`config.mk`:
```
export PLATFORM = asap7
export DESIGN_NAME = hack_keyboard
export DESIGN_NICKNAME = d
export VERILOG_FILES = /design/src/rtl/hack_keyboard.sv
export SDC_FILE = /design/constraint.sdc
export NUM_CORES = 1
export LEC_CHECK = 0
export BUFFER_PORTS_ARGS = -buffer_cell BUFx2_ASAP7_75t_R
export CAP_MARGIN = 20
export CORE_UTILIZATION = 30
export CORNER = TC
export DETAILED_ROUTE_END_ITERATION = 10
export PLACE_DENSITY = 0.56
export SETUP_SLACK_MARGIN = 20.0
export SYNTH_ARGS = -nofsm -noshare
export SYNTH_HDL_FRONTEND = slang
export SYNTH_SLANG_ARGS = --single-unit
```
`constraint.sdc`:
```
# times in ps, capacitances in fF
create_clock -name clk -period 970 [get_ports clk]
set_input_delay 48.5 -clock clk [delete_from_list [all_inputs] [get_ports clk]]
set_output_delay 48.5 -clock clk [all_outputs]
set_load 3 [all_outputs]
```
`src/rtl/hack_keyboard.sv`:
```
// hack_keyboard: PS/2 scan-code-set-2 receiver and Hack key-code mapper.
// Receives 11-bit frames from the keyboard, tracks E0/F0 prefixes and the
// shift keys, and holds the Hack code of the currently held key on
// hack_scancode (0 when no mapped key is held).
// Optional feature macro: HACK_KBD_PARITY_CHECK_EN (enforce odd parity).
module hack_keyboard #(
  parameter int TIMEOUT_CYCLES = 10000
) (
  input  logic       clk,
  input  logic       reset,
  input  logic       ps2_clk,
  input  logic       ps2_data,
  output logic [7:0] hack_scancode,
  output logic       key_strobe,
  output logic       frame_err
);

  localparam int WD_W = $clog2(TIMEOUT_CYCLES + 1);
  localparam logic [WD_W-1:0] WD_LIMIT = WD_W'(TIMEOUT_CYCLES);

  typedef enum logic [1:0] {IDLE, DATA, PARITY, STOP} frame_state_t;

  logic clk_s1, clk_s2, clk_prev;
  logic data_s1, data_s2;
  logic ps2_fall;

  frame_state_t state, state_n;
  logic [2:0]      bit_cnt, bit_cnt_n;
  logic [7:0]      rx_shift, rx_shift_n;
  logic [7:0]      rx_byte, rx_byte_n;
  logic [WD_W-1:0] wd_cnt, wd_cnt_n;
  logic            byte_valid, byte_valid_n;
  logic            frame_err_n;
  logic            parity_ok;

  logic       ext_flag, brk_flag, l_shift, r_shift;
  logic [7:0] make_code, lo_code, hi_code;

  // Map one set-2 key to its Hack code; 0 means the key is unmapped.
  function automatic logic [7:0] map_key(input logic ext, input logic shift,
                                         input logic [7:0] code);
    logic [7:0] m;
    m = 8'h00;
    if (ext) begin
      case (code)
        8'h5A: m = 8'd128;
        8'h6B: m = 8'd130;
        8'h75: m = 8'd131;
        8'h74: m = 8'd132;
        8'h72: m = 8'd133;
        8'h6C: m = 8'd134;
        8'h69: m = 8'd135;
        8'h7D: m = 8'd136;
        8'h7A: m = 8'd137;
        8'h70: m = 8'd138;
        8'h71: m = 8'd139;
        default: m = 8'h00;
      endcase
    end else begin
      case (code)
        8'h1C: m = 8'h61; 8'h32: m = 8'h62; 8'h21: m = 8'h63; 8'h23: m = 8'h64;
        8'h24: m = 8'h65; 8'h2B: m = 8'h66; 8'h34: m = 8'h67; 8'h33: m = 8'h68;
        8'h43: m = 8'h69; 8'h3B: m = 8'h6A; 8'h42: m = 8'h6B; 8'h4B: m = 8'h6C;
        8'h3A: m = 8'h6D; 8'h31: m = 8'h6E; 8'h44: m = 8'h6F; 8'h4D: m = 8'h70;
        8'h15: m = 8'h71; 8'h2D: m = 8'h72; 8'h1B: m = 8'h73; 8'h2C: m = 8'h74;
        8'h3C: m = 8'h75; 8'h2A: m = 8'h76; 8'h1D: m = 8'h77; 8'h22: m = 8'h78;
        8'h35: m = 8'h79; 8'h1A: m = 8'h7A;
        8'h45: m = shift ? 8'h29 : 8'h30;
        8'h16: m = shift ? 8'h21 : 8'h31;
        8'h1E: m = shift ? 8'h40 : 8'h32;
        8'h26: m = shift ? 8'h23 : 8'h33;
        8'h25: m = shift ? 8'h24 : 8'h34;
        8'h2E: m = shift ? 8'h25 : 8'h35;
        8'h36: m = shift ? 8'h5E : 8'h36;
        8'h3D: m = shift ? 8'h26 : 8'h37;
        8'h3E: m = shift ? 8'h2A : 8'h38;
        8'h46: m = shift ? 8'h28 : 8'h39;
        8'h0E: m = shift ? 8'h7E : 8'h60;
        8'h4E: m = shift ? 8'h5F : 8'h2D;
        8'h55: m = shift ? 8'h2B : 8'h3D;
        8'h54: m = shift ? 8'h7B : 8'h5B;
        8'h5B: m = shift ? 8'h7D : 8'h5D;
        8'h5D: m = shift ? 8'h7C : 8'h5C;
        8'h4C: m = shift ? 8'h3A : 8'h3B;
        8'h52: m = shift ? 8'h22 : 8'h27;
        8'h41: m = shift ? 8'h3C : 8'h2C;
        8'h49: m = shift ? 8'h3E : 8'h2E;
        8'h4A: m = shift ? 8'h3F : 8'h2F;
        8'h29: m = 8'h20;
        8'h5A: m = 8'd128;
        8'h66: m = 8'd129;
        8'h76: m = 8'd140;
        8'h05: m = 8'd141; 8'h06: m = 8'd142; 8'h04: m = 8'd143; 8'h0C: m = 8'd144;
        8'h03: m = 8'd145; 8'h0B: m = 8'd146; 8'h83: m = 8'd147; 8'h0A: m = 8'd148;
        8'h01: m = 8'd149; 8'h09: m = 8'd150; 8'h78: m = 8'd151; 8'h07: m = 8'd152;
        default: m = 8'h00;
      endcase
      // Only lowercase letters land in 0x61-0x7A; shifted symbols sit outside it
      if (shift && m >= 8'h61 && m <= 8'h7A) m = m - 8'h20;
    end
    return m;
  endfunction

  // Two-flop synchronizers; lines idle high so reset to 1 avoids a false edge
  always_ff @(posedge clk or posedge reset) begin
    if (reset) begin
      clk_s1   <= 1'b1;
      clk_s2   <= 1'b1;
      clk_prev <= 1'b1;
      data_s1  <= 1'b1;
      data_s2  <= 1'b1;
    end else begin
      clk_s1   <= ps2_clk;
      clk_s2   <= clk_s1;
      clk_prev <= clk_s2;
      data_s1  <= ps2_data;
      data_s2  <= data_s1;
    end
  end

  assign ps2_fall = clk_prev & ~clk_s2;

`ifdef HACK_KBD_PARITY_CHECK_EN
  logic parity_bit, parity_bit_n;
  assign parity_ok = ^{rx_shift, parity_bit};

  // Parity bit capture register
  always_ff @(posedge clk or posedge reset) begin
    if (reset) parity_bit <= 1'b0;
    else       parity_bit <= parity_bit_n;
  end
`else
  assign parity_ok = 1'b1;
`endif

  // Frame FSM and receive datapath registers
  always_ff @(posedge clk or posedge reset) begin
    if (reset) begin
      state      <= IDLE;
      bit_cnt    <= 3'd0;
      rx_shift   <= 8'h00;
      rx_byte    <= 8'h00;
      wd_cnt     <= '0;
      byte_valid <= 1'b0;
      frame_err  <= 1'b0;
    end else begin
      state      <= state_n;
      bit_cnt    <= bit_cnt_n;
      rx_shift   <= rx_shift_n;
      rx_byte    <= rx_byte_n;
      wd_cnt     <= wd_cnt_n;
      byte_valid <= byte_valid_n;
      frame_err  <= frame_err_n;
    end
  end

  // Next-state logic: an edge always wins over a watchdog expiry in the same cycle
  always_comb begin
    state_n      = state;
    bit_cnt_n    = bit_cnt;
    rx_shift_n   = rx_shift;
    rx_byte_n    = rx_byte;
    wd_cnt_n     = wd_cnt;
    byte_valid_n = 1'b0;
    frame_err_n  = 1'b0;
`ifdef HACK_KBD_PARITY_CHECK_EN
    parity_bit_n = parity_bit;
`endif
    if (ps2_fall) begin
      wd_cnt_n = '0;
      case (state)
        IDLE: begin
          if (!data_s2) begin
            state_n   = DATA;
            bit_cnt_n = 3'd0;
          end
        end
        DATA: begin
          rx_shift_n = {data_s2, rx_shift[7:1]};
          bit_cnt_n  = bit_cnt + 3'd1;
          if (bit_cnt == 3'd7) state_n = PARITY;
        end
        PARITY: begin
`ifdef HACK_KBD_PARITY_CHECK_EN
          parity_bit_n = data_s2;
`endif
          state_n = STOP;
        end
        STOP: begin
          state_n = IDLE;
          if (data_s2 && parity_ok) begin
            byte_valid_n = 1'b1;
            rx_byte_n    = rx_shift;
          end else begin
            frame_err_n = 1'b1;
          end
        end
        default: state_n = IDLE;
      endcase
    end else if (state != IDLE) begin
      if (wd_cnt == WD_LIMIT) begin
        state_n  = IDLE;
        wd_cnt_n = '0;
      end else begin
        wd_cnt_n = wd_cnt + 1'b1;
      end
    end
  end

  assign make_code = map_key(ext_flag, l_shift | r_shift, rx_byte);
  assign lo_code   = map_key(ext_flag, 1'b0, rx_byte);
  assign hi_code   = map_key(ext_flag, 1'b1, rx_byte);

  // Key decoder: a release clears the output if it matches the key under
  // either shift state, so letting go of shift first still clears the key
  always_ff @(posedge clk or posedge reset) begin
    if (reset) begin
      hack_scancode <= 8'h00;
      key_strobe    <= 1'b0;
      ext_flag      <= 1'b0;
      brk_flag      <= 1'b0;
      l_shift       <= 1'b0;
      r_shift       <= 1'b0;
    end else begin
      key_strobe <= 1'b0;
      if (byte_valid) begin
        if (rx_byte == 8'hE0) begin
          ext_flag <= 1'b1;
        end else if (rx_byte == 8'hF0) begin
          brk_flag <= 1'b1;
        end else begin
          ext_flag <= 1'b0;
          brk_flag <= 1'b0;
          if (rx_byte == 8'h12) l_shift <= ~brk_flag;
          if (rx_byte == 8'h59) r_shift <= ~brk_flag;
          if (make_code != 8'h00) begin
            if (!brk_flag) begin
              hack_scancode <= make_code;
              key_strobe    <= 1'b1;
            end else if (hack_scancode == lo_code || hack_scancode == hi_code) begin
              hack_scancode <= 8'h00;
            end
          end
        end
      end
    end
  end

endmodule

```
Word level (Yosys, flattened, before mapping)
Memories as Yosys holds them, arrays and structs flattened.
Index checks and enable logic that the tools add are counted.
{"block": "word_totals", "reg_bits": 55, "latchBits": 0, "ramBits": 0, "romBits": 4096, "in_bits": 4, "out_inout_bits": 10, "word_cells": 199, "memories": 2}
{"memory": "(name not given)", "depth": 256, "width": 8, "rd": 1, "rd_ports_with_merged_regs": 0, "write_ports": 0, "line": "60", "rtl": "case (code)"}
{"memory": "(name not given)", "depth": 256, "width": 8, "rd": 1, "rd_ports_with_merged_regs": 0, "write_ports": 0, "line": "60"}
{"block": "op_classes", "add_sub_neg": 4, "multipliers": 0, "n_div": 0, "magnitude_cmp": 4, "eq_ne": 89, "n_shift": 0, "mux": 57, "n_bitwise": 6, "reduce_logical": 19}
{"cell": "8-bit one-hot mux with 63 select lines", "count": 1}
{"cell": "8-bit by 7-bit == test with 1-bit output (second input constant)", "count": 32}
{"cell": "8-bit by 6-bit == test with 1-bit output (second input constant)", "count": 23}
{"cell": "8-bit one-hot mux with 11 select lines", "count": 1}
{"cell": "8-bit 2-to-1 mux", "count": 9}
{"cell": "5-bit 2-to-1 mux", "count": 13}
{"cell": "8-bit by 5-bit == test with 1-bit output (second input constant)", "count": 8}
{"cell": "14-bit 2-to-1 mux", "count": 3}
{"cell": "8-bit by 4-bit == test with 1-bit output (second input constant)", "count": 5}
{"cell": "8-bit by 3-bit == test with 1-bit output (second input constant)", "count": 4}
{"cell": "8-bit == test (second input constant)", "count": 3}
{"cell": "7-bit 2-to-1 mux", "count": 3}
{"cell": "6-bit 2-to-1 mux", "count": 3}
{"cell": "8-bit == test", "count": 2}
{"cell": "8-bit by 7-bit >= comparator with 1-bit output (second input constant)", "count": 2}
{"cell": "8-bit by 7-bit <= comparator with 1-bit output (second input constant)", "count": 2}
{"cell": "8-bit by 6-bit subtractor with 8-bit output (second input constant)", "count": 2}
{"cell": "1-bit 2-to-1 mux", "count": 15}
{"cell": "14-bit by 1-bit adder with 14-bit output (second input constant)", "count": 1}
{"cell": "14-bit == test (second input constant)", "count": 1}
{"cell": "4-bit AND reduction", "count": 3}
{"cell": "2-bit 2-to-1 mux", "count": 5}
{"cell": "8-bit by 1-bit == test with 1-bit output (second input constant)", "count": 1}
{"cell": "8-bit by 2-bit == test with 1-bit output (second input constant)", "count": 1}
{"cell": "21 further kinds", "count": 36}

Logic depth before layout (Yosys ltp)
{"block": "logic_depth", "word_depth": 14, "mapped_depth": 14, "depth_no_buf": 10}

Worst setup path before layout
OpenSTA, ideal clock, no wires.
{"block": "synth_path", "path_kind": "reg2reg", "from": "register rx_byte[0]", "to": "register hack_scancode[4]", "setup_time_ps": 22.2, "t_arrival_ps": 437.4, "t_required_ps": 947.8, "slack_ps": 510.4, "stages_incl_launch_ff": 14, "n_path_buf": 3, "synth_period_minus_slack_ps": 459.6, "cell_sequence": "DFFASRHQNx1 > INVx1 > BUFx2 > BUFx2 > AND5x1 > AO222x2 > NOR3x1 > NAND3x1 > NOR3x1 > OR5x1 > AO31x2 > BUFx3 > NAND2x1 > AO221x1"}
{"block": "synth_via", "elab_chain_cells": 10, "word_cells_on_any_way": 104, "classes_between": "add/sub: 2; order compare: 4; eq/ne: 78; mux: 10; bitwise: 2; reduce/logical: 6; memory: 2"}
{"item": "start: declaration", "line": "30", "rtl": "logic [7:0] rx_byte, rx_byte_n;"}
{"item": "start signal: assignment", "line": "150", "rtl": "rx_byte <= rx_byte_n;"}
{"item": "memory read 256 x 8 bit (tied with other cells)"}
{"item": "8-bit 2-to-1 mux / 8-bit one-hot mux with 63 select lines (equally long branches)", "line": "44, 60"}
{"item": "8-bit by 7-bit >= comparator with 1-bit output (tied with other cells)", "line": "99", "rtl": "if (shift && m >= 8'h61 && m <= 8'h7A) m = m - 8'h20;"}
{"item": "1-bit logical AND / 8-bit by 7-bit >= comparator with 1-bit output (equally long branches)", "line": "99"}
{"item": "8-bit 2-to-1 mux / 1-bit logical AND (equally long branches)", "line": "99"}
{"item": "8-bit 2-to-1 mux / 1-bit logical AND (equally long branches)", "line": "44, 99"}
{"item": "8-bit == test / 8-bit 2-to-1 mux (equally long branches)", "line": "240, 99"}
{"item": "1-bit logical OR / 8-bit 2-to-1 mux (equally long branches)", "line": "240, 44"}
{"item": "2-bit by 1-bit != test with 1-bit output (no source line) / 8-bit nonzero test (equally long branches)"}
{"item": "5-bit AND reduction (no source line)"}
{"item": "end signal: assignment", "line": "238", "rtl": "hack_scancode <= make_code;"}
{"item": "end: declaration", "line": "13", "rtl": "output logic [7:0] hack_scancode,"}
Parallel ways exist; a longest one is shown, timed or not. The select of a mux whose other input is x is not followed.
A chain may end at the register's enable or synchronous reset.

Worst setup path in the final report
{"block": "layout_path", "from": "register rx_byte[1]", "to": "register hack_scancode[4]"}
The elaborated chain is that of the path after synthesis.

==> summary.txt <==
CTS
  • Clock slew at reported path FFs: 32 ps
  • Cts bufs inserted: 5
  • Clk root buf: BUFx4
  • Clk sink count: 55
  • CTS tree: done
  • Worst-Skew Late Latency: 63 ps
  • CTS Buffer Depth: 2
  • Htree depth: 2
  • Post-CTS setup buffer count: 0

Global route
  • Pin count of the biggest net entering global routing: 56
  • Total GRT Usage: 0.0771
  • First-pass GRT wire length: 3870 um
  • Vias in the first global route: 6,952
  • Grt total ovfl: 0

Synthesis
  • Area contributors post-synth: DFFASRHQNx1 (22%), OA21x2 (6.4%), AO21x1 (6.3%), NAND2x1 (4.9%), BUFx2 (4.7%)
  • Synth Warn #: 1
  • Synthesized area per cell: 0.120 um^2
  • Async set-reset flop share out of synthesis: 1.00
  • Gate Count Post-Synth: 791
  • Top-area cell type share of the netlist area: 0.219
  • Yosys top cell by area: DFFASRHQNx1
  • Synthesized cell area: 95.1 um^2
  • Top FF cell, synth: DFFASRHQNx1
  • Post-synthesis sequential area ratio: 0.219
  • Synth cell types: 46
  • Yosys reg bits: 55

Floorplan
  • Core area: 312 um^2
  • DIE AREA: 392 um^2
  • I/O Pins: 14
  • Die width: 19.8 um
  • Starting Density: 0.305
  • Row count: 65
  • Die Y: 19.8 um

Setup path
  • Startpoint Class: flop
  • Crit path max-delay family: simple AND/OR/NAND/NOR gates
  • Slowest cell on the critical path: DFFASRHQNx1
  • Buffers & Inverters on Critical Path: 1
  • Setup crit start: rx_byte[1]
  • Most frequent CP cell: AO221x1
  • CP max FO: 26
  • Critical path depth: 10
  • WP data arrival: 690 ps
  • Critical Path Sink: hack_scancode[4]
  • Setup Crit Path Kind: flop to flop
  • FF-to-FF path depth: 10
  • Worst setup EP type: flop
  • Reg2reg start: rx_byte[1]
  • R2r setup slk: 324 ps
  • Worst r2r dst: hack_scancode[4]
  • Crit path largest cell delay: 131 ps
  • Required @ worst endpoint: 1015 ps
  • CP cell instances: INVx1 > AND4x1 > AO221x1 > AO221x1 > OR3x1 > NOR3x1 > OR5x1 > AO31x2 > NAND2x1 > AO221x1

Routing
  • Aggregate routed wire length: 2530 um
  • Routed wl M4: 266 um
  • Routed vias: 8,071
  • Antenna viol nets, final: 0
  • M3 WL post-DR: 1240 um
  • Drt initial violations: 236
  • First-pass DRT Iterations: 6
  • Wire per inst: 2.71 um
  • Vias/cell: 8.63
  • DRT M2 WL: 981 um
  • Drt drc: 0

Finish
  • Area delta synth->final: 3.51%
  • Final instance area: 98.4 um^2
  • Post-layout util: 0.316
  • Fin cells: 935
  • Leading cell type in the layout, fill and taps excluded: AO21x1
  • Nets: 808
  • Share of cells above drive strength 1: 0.281
  • # diodes: 0
  • Commonest non-fill, non-tap cells in the layout: AO21x1 (68), OA21x2 (60), DFFASRHQNx1 (55), TIEHIx1 (55), NAND2x1 (53)

Timing
  • Fmax: 1.55 GHz
  • Final period util: 0.666
  • Final TNS setup: 0 ps
  • Slew @ Worst Pin: 239 ps
  • Tmin final: 646 ps
  • RSZ-0062 raised after global routing: no
  • Slew Limit Fails: 0
  • Final Setup Violations: 0
  • Max Clock Skew: 5.15 ps
  • Slew HR: 0.252
  • WHS: 14.8 ps
  • Final Hold Vio Count: 0

Placement
  • PortBufs: 13
  • GP Congestion: 0.655
  • HPWL after DPL: 1790 um
  • Placed cells: 923
  • Placed inst area: 97.2 um^2

Power
  • Static Leak: 93.5 nW
  • Maximum vdd drop: 0.725 mV
  • Power per Cell Area: 1450 mW/mm^2

Hold path
  • Worst Hold Class: input port to flop
  • Hold path cells: 3

Run
  • Max_cap viols: 0

Run status
  • Status: finished, final reports clean
[worst register-to-register path: stages, from the launching register on]
cell and delay [ps]:
DFFASRHQNx1 131, INVx1 129, AND4x1 96, AO221x1 45, AO221x1 34, OR3x1 23, NOR3x1 17, OR5x1 51
AO31x2 42, NAND2x1 25, AO221x1 33
[timing repair]
item	4_1_cts	5_1_grt
hold buffers	4	0
hold endpoints to repair	2	0
gates resized for setup	0	0
[registers in the layout, summed over array words and instances, names as in the netlist]
register and cells:
clk_s2 1, clk_prev 1, bit_cnt 3, wd_cnt 14
brk_flag 1, key_strobe 1, ext_flag 1, l_shift 1
state 2, clk_s1 1, rx_byte 8, r_shift 1
data_s1 1, rx_shift 8, data_s2 1, hack_scancode 8
frame_err 1, byte_valid 1
[synthesized netlist by cell type, types with 7 or more instances]
library cell	instances
AND2x2	45
AND3x1	48
AND4x1	22
AND5x1	10
AO21x1	68
AO221x1	21
AO32x1	24
AOI211x1	8
AOI21x1	25
AOI221x1	8
BUFx2	61
BUFx3	9
DFFASRHQNx1	55
INVx1	44
NAND2x1	53
NAND3x1	10
NOR2x1	21
NOR3x1	7
OA211x2	31
OA21x2	60
OA31x2	7
OAI21x1	22
OR2x2	22
OR3x1	43
OR4x1	15
OR5x1	10
XNOR2x2	7
[power breakdown]
part | switching, mW | total [mW] | internal [mW]
registers | 0.0124 | 0.0717 | 0.0592
logic | 0.0200 | 0.0367 | 0.0166
clock network | 0.0232 | 0.0343 | 0.0112
total | 0.0557 | 0.143 | 0.0870
[worst min path at each step]
stage                     startpoint      end  slack, ps
after floorplan              ps2_clk   clk_s1         38
after global placement        clk_s1   clk_s2         47
after detailed placement      clk_s1   clk_s2         47
after CTS                   ps2_data  data_s1         13
after global routing        ps2_data  data_s1         11
final                       ps2_data  data_s1         15
[final cells by class]
cell class	instances	area, um^2
Timing Repair Buffer	27	2.11
Sequential cell	55	20.8
Clock inverter	3	0.481
Clock buffer	5	0.510
Multi-Input combinational cell	614	66.2
Tie cell	55	2.41
Tap cell	130	3.79
Inverter	46	2.06
Fill cell	1506	213
[layer usage]
layer	global-route usage	share of wire	vias up
M7	0	0	-
M6	0	0	0
M5	0.0126	0.016	0
M4	0.0207	0.11	41
M3	0.153	0.49	565
M2	0.187	0.39	4524
M1	-	-	2941
[cells by family after synthesis]
| logic type | count (synthesis) | share of synthesized area |
|---|---|---|
| adder cells (fa/ha/maj) | 1 | 0.00138 |
| buffers and inverters | 121 | 0.0839 |
| AO/OA/AOI/OAI | 294 | 0.368 |
| other | 1 | 0.000460 |
| XOR/XNOR | 11 | 0.0187 |
| flip-flops | 55 | 0.219 |
| AND/OR/NAND/NOR | 308 | 0.309 |
[through the flow]
stage,setup slack [ps],power (mW)
floorplan,510,0.106
global placement,350,0.109
detailed placement,342,0.110
CTS,338,0.144
global route,306,0.149
finish,324,0.143
(Power assumes the default switching activity.)
